--- config.mk ---
export PLATFORM = asap7
export DESIGN_NAME = uart_tx
export DESIGN_NICKNAME = d
export VERILOG_FILES = /design/src/rtl/uart_pkg.sv /design/src/rtl/uart_baud_timer.sv /design/src/rtl/uart_tx.sv
export SDC_FILE = /design/constraint.sdc
export NUM_CORES = 1
export LEC_CHECK = 0
export BUFFER_PORTS_ARGS = -buffer_cell BUFx2_ASAP7_75t_R
export CORE_UTILIZATION = 60
export CORNER = TC
export CTS_BUF_LIST = BUFx4_ASAP7_75t_R BUFx8_ASAP7_75t_R BUFx16f_ASAP7_75t_R
export CTS_CLUSTER_DIAMETER = 30
export DETAILED_ROUTE_END_ITERATION = 8
export PLACE_DENSITY_LB_ADDON = 0.1
export SYNTH_ARGS = -nofsm -noshare
export SYNTH_HDL_FRONTEND = slang
export SYNTH_HIERARCHICAL = 1
export SYNTH_MINIMUM_KEEP_SIZE = 0
export SYNTH_SLANG_ARGS = --single-unit
--- constraint.sdc ---
# times in ps, capacitances in fF
create_clock -name clk -period 330 [get_ports clk]
set_input_delay 33 -clock clk [delete_from_list [all_inputs] [get_ports clk]]
set_output_delay 33 -clock clk [all_outputs]
set_load 1 [all_outputs]
--- src/rtl/uart_pkg.sv ---
// Shared UART definitions: FSM state encoding, frame geometry, parity constants.
// Used by both uart_tx and the matching receiver so framing stays identical.
// Optional feature macro: UART_TX_TWO_STOP_EN (adds STOP2 state in uart_tx).
package uart_pkg;

   localparam int DATA_BITS   = 8;
   localparam int PARITY_ODD  = 1;
   localparam int PARITY_EVEN = 0;

   typedef enum logic [2:0] {
      IDLE  = 3'd0,
      START = 3'd1,
      BITS  = 3'd2,
      PAR   = 3'd3,
      STOP  = 3'd4,
      STOP2 = 3'd5
   } uart_state_e;

   // clk cycles per bit period; integer division, so the line rate rounds up slightly
   function automatic int calc_baud_clocks(input int clk_freq, input int baud_rate);
      return clk_freq / baud_rate;
   endfunction

endpackage

--- src/rtl/uart_baud_timer.sv ---
// Bit-period timer: counts 0..CLOCKS-1, done is high during the terminal count cycle.
// clr holds the count at zero; reaching terminal count wraps to zero on the next edge.
// Shared with the receiver, which uses the same clear/terminal-count handshake.
module uart_baud_timer #(
   parameter int CLOCKS = 5208
) (
   input  logic clk,
   input  logic rst,
   input  logic clr,
   output logic done
);

   localparam int            W    = (CLOCKS > 1) ? $clog2(CLOCKS) : 1;
   localparam logic [W-1:0]  TERM = W'(CLOCKS - 1);

   logic [W-1:0] cnt_q;
   logic [W-1:0] cnt_d;

   // terminal-count detect and next count
   always_comb begin
      done  = (cnt_q == TERM);
      cnt_d = (clr || done) ? '0 : cnt_q + 1'b1;
   end

   // count register
   always_ff @(posedge clk or posedge rst) begin
      if (rst) cnt_q <= '0;
      else     cnt_q <= cnt_d;
   end

endmodule

--- src/rtl/uart_tx.sv ---
// UART transmitter: start, 8 data bits LSB-first, parity, stop; every output registered.
// Accept latency 1 clk from send in IDLE; each bit lasts BAUD_CLOCKS clks; send ignored while busy.
// Macro UART_TX_TWO_STOP_EN adds a second stop bit (STOP2); busy/tx_done then clear after it.
module uart_tx
   import uart_pkg::*;
#(
   parameter int CLK_FREQUENCY = 100000000,
   parameter int BAUD_RATE     = 19200,
   parameter int PARITY_MODE   = 1
) (
   input  logic       clk,
   input  logic       rst,
   input  logic       send,
   input  logic [7:0] din,
   output logic       tx_out,
   output logic       busy,
   output logic       tx_done
);

   localparam int                 BAUD_CLOCKS = calc_baud_clocks(CLK_FREQUENCY, BAUD_RATE);
   localparam int                 CNT_W       = $clog2(DATA_BITS);
   localparam logic [CNT_W-1:0]   BIT_LAST    = CNT_W'(DATA_BITS - 1);

   uart_state_e          state_q, state_d;
   logic [DATA_BITS-1:0] shift_q, shift_d;
   logic [CNT_W-1:0]     bit_cnt_q, bit_cnt_d;
   logic                 par_q, par_d;
   logic                 tx_out_q, tx_out_d;
   logic                 busy_q, busy_d;
   logic                 tx_done_q, tx_done_d;
   logic                 tmr_clr;
   logic                 bit_end;

   uart_baud_timer #(.CLOCKS(BAUD_CLOCKS)) u_baud_timer (
      .clk  (clk),
      .rst  (rst),
      .clr  (tmr_clr),
      .done (bit_end)
   );

   // next-state logic; tx_out_d is the line level for the state being entered
   always_comb begin
      state_d   = state_q;
      shift_d   = shift_q;
      bit_cnt_d = bit_cnt_q;
      par_d     = par_q;
      tx_out_d  = tx_out_q;
      busy_d    = busy_q;
      tx_done_d = 1'b0;
      tmr_clr   = 1'b0;
      case (state_q)
         IDLE: begin
            tmr_clr  = 1'b1;
            tx_out_d = 1'b1;
            busy_d   = 1'b0;
            if (send) begin
               shift_d  = din;
               par_d    = (PARITY_MODE == PARITY_ODD) ? ~^din : ^din;
               busy_d   = 1'b1;
               tx_out_d = 1'b0;
               state_d  = START;
            end
         end
         START: begin
            if (bit_end) begin
               state_d   = BITS;
               bit_cnt_d = '0;
               tx_out_d  = shift_q[0];
            end
         end
         BITS: begin
            if (bit_end) begin
               shift_d   = {1'b0, shift_q[DATA_BITS-1:1]};
               bit_cnt_d = bit_cnt_q + 1'b1;
               if (bit_cnt_q == BIT_LAST) begin
                  state_d  = PAR;
                  tx_out_d = par_q;
               end else begin
                  tx_out_d = shift_q[1];
               end
            end
         end
         PAR: begin
            if (bit_end) begin
               state_d  = STOP;
               tx_out_d = 1'b1;
            end
         end
         STOP: begin
            if (bit_end) begin
               tx_out_d = 1'b1;
`ifdef UART_TX_TWO_STOP_EN
               state_d   = STOP2;
`else
               state_d   = IDLE;
               busy_d    = 1'b0;
               tx_done_d = 1'b1;
`endif
            end
         end
`ifdef UART_TX_TWO_STOP_EN
         STOP2: begin
            if (bit_end) begin
               tx_out_d  = 1'b1;
               state_d   = IDLE;
               busy_d    = 1'b0;
               tx_done_d = 1'b1;
            end
         end
`endif
         default: begin
            state_d  = IDLE;
            tx_out_d = 1'b1;
            busy_d   = 1'b0;
         end
      endcase
   end

   // state and datapath registers; reset aborts any frame with the line high
   always_ff @(posedge clk or posedge rst) begin
      if (rst) begin
         state_q   <= IDLE;
         shift_q   <= '0;
         bit_cnt_q <= '0;
         par_q     <= 1'b0;
         tx_out_q  <= 1'b1;
         busy_q    <= 1'b0;
         tx_done_q <= 1'b0;
      end else begin
         state_q   <= state_d;
         shift_q   <= shift_d;
         bit_cnt_q <= bit_cnt_d;
         par_q     <= par_d;
         tx_out_q  <= tx_out_d;
         busy_q    <= busy_d;
         tx_done_q <= tx_done_d;
      end
   end

   assign tx_out  = tx_out_q;
   assign busy    = busy_q;
   assign tx_done = tx_done_q;

endmodule

Yosys cells after proc, flatten, opt, wreduce, memory -nomap -nowiden

Index checks and enable logic that the tools add are counted.

Add/subtract/negate cells: 2
Equal/unequal tests: 13
Muxes and demuxes: 25
Bitwise logic cells: 1
Reductions and logical operators: 13

Operators by type and width:

| cell                                                                  | number |
|---|---|
| 3-bit 2-to-1 mux                                                      | 7 |
| 8-bit 2-to-1 mux                                                      | 2 |
| 8-bit case mux with 2 select lines                                    | 1 |
| 3-bit case mux with 5 select lines                                    | 1 |
| 13-bit by 1-bit adder with 13-bit output, second input constant       | 1 |
| 13-bit equality test, second input constant                           | 1 |
| 13-bit 2-to-1 mux                                                     | 1 |
| 2-bit != test, second input constant                                  | 6 |
| 1-bit 2-to-1 mux                                                      | 10 |
| 3-bit AND reduction                                                   | 3 |
| 8-bit XNOR reduction                                                  | 1 |
| 3-bit by 2-bit equality test with 1-bit output, second input constant | 2 |
| 3-bit equality test, second input constant                            | 2 |
| 3-bit case mux with 2 select lines                                    | 1 |
| 6-bit AND reduction                                                   | 1 |
| 1-bit case mux with 4 select lines                                    | 1 |
| 2-bit AND reduction                                                   | 2 |
| 2-bit nonzero test                                                    | 2 |
| 3-bit by 1-bit adder with 3-bit output, second input constant         | 1 |
| 3-bit by 1-bit equality test with 1-bit output, second input constant | 1 |
| 3-bit logical NOT                                                     | 1 |
| 1-bit case mux with 3 select lines                                    | 1 |
| 3-bit OR reduction                                                    | 1 |
| 2-bit by 1-bit != test with 1-bit output, second input constant       | 1 |
| 3 further kinds                                                       | 3 |

Flip-flop bits (word level): 31
Input port bits: 11
Output and inout port bits: 3
Logic and storage cells: 62

Logic depth before layout (Yosys ltp)

Gate-level depths: netlist of run 1.

Depth after elaboration: 4
Depth in mapped cells: 8
Depth with buffers taken out: 7

Modules after synthesis

Netlist of run 1, hierarchy kept.

Modules (own cells, without submodules):

| module          | times used | cells an instance | area each (um^2) | sequential area each (um^2) |
|---|---|---|---|---|
| uart_tx         | 1          | 118               | 17.073           | 6.823 |
| uart_baud_timer | 1          | 61                | 9.448            | 4.928 |

Least setup slack after synthesis of run 1

No wires, ideal clock.

Path type: register -> register
Start point: register u_baud_timer.cnt_q[0]
End point: register state_q[0]
Setup time: 25.6 ps
Arrival time: 285.5 ps
Required time: 304.4 ps
Path slack: 19.0 ps
Cell stages (with the launch flop): 9
Buffers on the path: 1
Path through: DFFASRHQNx1 -> NOR3x1 -> AND5x1 -> AND2x2 -> BUFx2 -> INVx1 -> OA21x2 -> AO221x2 -> OAI21x1

Word-level cells in the longest chain between the ends: 3
Elaborated cells between the ends (all ways): 6
Classes of those cells: eq/ne: 5; reduce/logical: 1

RTL lines:

| what                            | line                  | RTL |
|---|---|---|
| start: declaration              | uart_baud_timer.sv:16 | `logic [W-1:0] cnt_q;` |
| start signal: assignment        | uart_baud_timer.sv:28 | `else cnt_q <= cnt_d;` |
| 13-bit equality test *          | uart_baud_timer.sv:21 | `done = (cnt_q == TERM);` |
| via bit_end                     | uart_tx.sv:32         | `logic bit_end;` |
| 2-bit != test (no line)         | --                    |  |
| 6-bit AND reduction (no line) * | --                    |  |
| end signal: assignment          | uart_tx.sv:130        | `state_q <= state_d;` |
| end: declaration                | uart_tx.sv:24         | `uart_state_e state_q, state_d;` |

The timed path passes the listed nets; every way through them passes the cells marked *.
A chain may end at the register's enable or synchronous reset.

Final worst setup path of run 1

Start point: register u_baud_timer.cnt_q[1]
End point: register state_q[0]

The elaborated chain is that of the path after synthesis.

==> results of run 1 <==
[repair_timing]
| item | in CTS | in global routing |
|---|---|---|
| hold buffers | 0 | 0 |
| setup endpoints to repair | 0 | 1 |
| resized for setup | 0 | 1 |
[kinds of logic (layout without fill, tap and decap cells)]
group                     after synthesis  in the layout  synth area share
buffers and inverters                  30             49            0.0720
other                                   2             31           0.00330
AOI/OAI and AO/OA                      35             35             0.149
DFF                                    31             31             0.443
xor gates and xnor gates               13             13            0.0786
and+or+nand+nor                        68             68             0.254
[power breakdown]
group	leakage (nW)	internal [mW]	switching, mW
Clock	0.750	0.0296	0.0384
Sequential	5.18	0.0735	0
Combinational	18.1	0.00796	0.00934
Total	24.0	0.111	0.0477
[worst paths after layout]
path                                  startpoint                      to  slack [ps]  depth (start not counted)
setup / recovery           u_baud_timer/cnt_q[1]              state_q[0]          19                          7
hold / removal                               rst  u_baud_timer/cnt_q[10]         0.5                          2
setup reg to reg           u_baud_timer/cnt_q[1]              state_q[0]          19                          7
hold reg to reg                       shift_q[4]              shift_q[4]          57                          1
max in group asynchronous                    rst                  tx_out         246                          2
min in group clk                          din[7]              shift_q[7]           5                          2
[routing by layer]
metal,global-route usage,vias up,part of all wire
M6,0,0,0
M7,0,-,0
M3,0.147,110,0.51
M2,0.166,1002,0.40
M1,-,677,-
M4,0.0250,12,0.070
M5,0.0222,0,0.021
[critical path: stages, from the launching register on]
cell,delay [ps]
DFFASRHQNx1,76
NOR3x1,29
AND5x1,49
AND2x2,37
INVx1,19
OA21x2,27
AO221x2,38
OAI21x1,14
[cell type report]
cell class	instances	area (µm²)	area share
clock inverters	3	0.175	0.00576
flip-flops and latches	31	11.8	0.387
multi-input cells	116	12.8	0.421
repair buffers	18	1.39	0.0456
clock buffers	5	0.510	0.0168
well taps	48	1.40	0.0461
inverters	23	1.01	0.0331
tie cells	31	1.36	0.0446
[placed cells by master, fill, tap and decap left out, drive strengths merged, types with 2 or more instances in the layout]
cell	n
OR4	4
NAND2	11
DFFASRHQN	31
OR3	13
OR5	2
OAI21	11
OA21	2
AND3	14
AO21	7
TIEHI	31
AND5	2
AOI21	9
AND2	11
XNOR2	9
BUF	23
AND4	8
AO32	2
INV	26
XOR2	4
[sequential cells by signal (all words and copies together), names as in the netlist]
| register | count |
|---|---|
| state_q | 3 |
| bit_cnt_q | 3 |
| par_q | 1 |
| busy | 1 |
| u_baud_timer/cnt_q | 13 |
| shift_q | 8 |
| tx_out | 1 |
| tx_done | 1 |
[stage by stage]
step | area [µm²] | setup slack [ps] | util | cells | total power [mW]
after floorplan | 27.8 | 19.0 | - | 208 | 0.0893
after global placement | 29.7 | 17.5 | 0.695 | 267 | 0.0926
after detailed placement | 29.7 | 10.1 | 0.695 | 267 | 0.0929
after CTS | 30.4 | 6.59 | 0.711 | 275 | 0.159
after global routing | 30.4 | 11.2 | 0.711 | 275 | 0.163
final | 30.4 | 19.2 | 0.711 | 275 | 0.159
==> flow_summary.ini, run 1 <==
[timing]
fmax_ghz = 3.22
fin_crit_sh = 0.942
setup_viol = 0
hold_viol = 0
fin_setup_tns_ps = 0
maxSlewViolCount = 0
layout_min_cycle_time_ps = 311
fin_skew_ps = 3.47
worst_slew_pin_slew_ps = 158
whs_ps = 0.459
relSlewSlack = 0.508
rsz0062_at_grt = false

[yosys]
synth.area.top_cells = DFFASRHQNx1 (44%), XNOR2x2 (5.4%), OAI21x1 (4.8%)
yosys.area.top_type = DFFASRHQNx1
synth_cells = 179
synth_common_cells = DFFASRHQNx1 (31), INVx1 (23), OR3x1 (13)
async_flop_share = 1.00
yosysSeqAreaShare = 0.443
synthFlopType = DFFASRHQNx1
syn_avg_cell_area_um2 = 0.148
yosysWarnings = 33
synth_top_area_frac = 0.443
synthesis.area_um2 = 26.5
synth_cell_types = 34
ys_ff_latch = 31
yosysMostFrequentCell = DFFASRHQNx1

[die]
die-width_um = 8.65
floorplan.initialDensity = 0.621
core_area_um2 = 42.7
io_pins = 14
dieArea_um2 = 74.8
die_h_um = 8.65
rows = 24

[critical_path]
cp_max_fo = 10
path_class = reg -> reg
cp.arrival_ps = 345
cp-start-kind = flip-flop
required_ps = 364
end_kind = flip-flop

[placement]
globalplace.congestion = 0.556
numPortBuffers = 13
dpl.hpwl_um = 330

[routing]
drc = 0
wl_per_cell_um = 1.56
drt-pass1-iter-count = 3
m2_length_um = 172
ant_nets = 0
vias_per_cell = 6.55
drt_iter0_markers = 28
dr_total_vias = 1801
totalWireLength_um = 430
dr_wl_m4_um = 30
dr_wl_m3_um = 218

[run]
maxCapViolCount = 0

[power]
p_leak_nw = 24.0
powerDensity_mw_per_mm2 = 5230
vdd_drop_max_mv = 1.36

[clock_tree]
root_buffer = BUFx4
cts_tree = done
path_clk_slew_ps = 21
cts_buffer_depth = 2
cts_htree_levels = 2
clkLatencyLatePin_ps = 55
post-cts-setup-buffer-count = 0
cts_sinks = 31
numCtsBuffers = 5

[grt]
grt.overflow.total = 0
grt_pass1_vias = 1617
grt.total_usage = 0.0738
grt_start_max_net_pins = 19
grt_pass1_wl_um = 711

[min_path]
hold_class = in -> async

[cells_and_area]
n_antenna_cell = 0
drive_gt1_frac = 0.304
nFillCells = 227
area_delta_synth_final_pct = 14.5
num-nets-final = 237

[run_status]
status = completed
Note: power is estimated with default switching activity, not from simulation.
==> run 2: changes to the inputs <==
--- a/config.mk
+++ b/config.mk
@@ -6,7 +6,7 @@
 export NUM_CORES = 1
 export LEC_CHECK = 0
 export BUFFER_PORTS_ARGS = -buffer_cell BUFx2_ASAP7_75t_R
-export CORE_UTILIZATION = 60
+export CORE_UTILIZATION = 25
 export CORNER = TC
 export CTS_BUF_LIST = BUFx4_ASAP7_75t_R BUFx8_ASAP7_75t_R BUFx16f_ASAP7_75t_R
 export CTS_CLUSTER_DIAMETER = 30
==> flow_summary.ini, run 2 (synthesis results as in run 1) <==
[run_status]
status = completed

[cells_and_area]
multi_input_area_um2 = 12.8
seq_area_um2 = 11.8
drive_gt1_frac = 0.309
fin_area_um2 = 31.7
largest-register = u_baud_timer/cnt_q
num-nets-final = 240
nFillCells = 480
n_antenna_cell = 0
area_delta_synth_final_pct = 19.4
largest_reg_flops = 13
stdcell_count = 304
layout_common_cells = DFFASRHQNx1 (31), TIEHIx1 (31), INVx1 (23)
reg_top3 = u_baud_timer/cnt_q (13), shift_q (8)

[clock_tree]
cts_tree = done
numCtsBuffers = 5
post-cts-setup-buffer-count = 0
path_clk_slew_ps = 21
cts_sinks = 31
hold_buffers = 0
cts_htree_levels = 2
clkLatencyLatePin_ps = 54
cts_resized = 0
root_buffer = BUFx4
cts_buffer_depth = 2

[timing]
hold_viol = 0
worst_slew_pin_slew_ps = 158
layout_min_cycle_time_ps = 303
rsz0062_at_grt = false
fin_crit_sh = 0.917
setup_viol = 0
fin_skew_ps = 3.95
fmax_ghz = 3.30
whs_ps = 3.75
fin_setup_tns_ps = 0
maxSlewViolCount = 0
relSlewSlack = 0.506

[die]
floorplan.initialDensity = 0.259
die-width_um = 12.3
rows = 37
die_h_um = 12.3
io_pins = 14
core_area_um2 = 102
dieArea_um2 = 151

[critical_path]
r2r-end = shift_q[4]
path_class = reg -> reg
reg2reg_depth = 7
ff2ff_setup_slack_ps = 27
required_ps = 379
reg2reg_from = u_baud_timer/cnt_q[1]
cp.arrival_ps = 352
end_kind = flip-flop
path_cells = NOR3x1 > AND5x1 > AND2x2 > AO21x1 > BUFx3 > AND4x2 > AOI21x1
cpPeakStageDelay_ps = 75
cp_slowest_cell = DFFASRHQNx1
cp-start-kind = flip-flop
cp_max_fo = 10

[power]
p_leak_nw = 25.0
vdd_drop_max_mv = 1.49
powerDensity_mw_per_mm2 = 5750

[routing]
drt-pass1-iter-count = 2
totalWireLength_um = 474
vias_per_cell = 5.80
drt_iter0_markers = 29
wl_per_cell_um = 1.56
dr_total_vias = 1763
drc = 0
ant_nets = 0

[placement]
dp.cells = 296
dpl.hpwl_um = 350
globalplace.congestion = 0.518
numPortBuffers = 13
placed_area_um2 = 30.7

[run]
maxCapViolCount = 0

[grt]
grt_pass1_vias = 1623
grt_start_max_net_pins = 19
grt.overflow.total = 0
grt.total_usage = 0.0404
grt_pass1_wl_um = 776

[min_path]
hold_class = in -> async
==> run 2: cell count changes in the layout (fill, tap and decap cells not counted) <==
cell	change
BUFx8	+2
AO21x1	+1
AO21x2	-1
INVx2	-3
BUFx4	+1
BUFx3	+3
==> run 2: worst max-delay path by stage <==
stage                                       end             startpoint  depth (start not counted)
final                                shift_q[4]  u_baud_timer/cnt_q[1]                          7
after global routing                 shift_q[3]  u_baud_timer/cnt_q[1]                          7
after CTS                            shift_q[3]  u_baud_timer/cnt_q[1]                          7
after detailed placement             shift_q[4]  u_baud_timer/cnt_q[1]                          7
after global placement    u_baud_timer/cnt_q[9]  u_baud_timer/cnt_q[0]                          5
after floorplan                      state_q[0]  u_baud_timer/cnt_q[0]                          8
==> run 2: critical path: cells and delay by family (launching register included) <==
kind | cells | cell delay [ps]
flops | 1 | 75
compound gates | 2 | 48
simple gates | 4 | 140
buf+inv | 1 | 32
==> run 2: final cells by class <==
class	count	area share
well taps	74	0.0682
flip-flops and latches	31	0.371
repair buffers	21	0.0520
tie cells	31	0.0428
multi-input cells	116	0.404
inverters	23	0.0318
clock buffers	8	0.0304
==> run 2: power breakdown <==
group          leakage, nW  switching (mW)  total (mW)  internal, mW
logic                 18.6         0.00945      0.0176       0.00813
registers             5.18               0      0.0735        0.0734
clock network         1.19          0.0383      0.0911        0.0528
==> run 2: layer usage <==
metal	vias up	wire length, µm	global-route usage
M4	16	24	0.0141
M1	683	-	-
M6	0	0	0
M7	-	0	0
M3	67	240	0.0809
M5	0	14	0.0129
M2	997	194	0.0894
==> run 2: metrics by stage <==
step,util,total power [mW],setup slack [ps]
after global routing,0.309,0.189,15.7
final,0.309,0.182,27.4
after global placement,0.299,0.0935,31.1
after floorplan,-,0.0893,19.0
after CTS,0.309,0.185,27.8
after detailed placement,0.299,0.0935,31.2
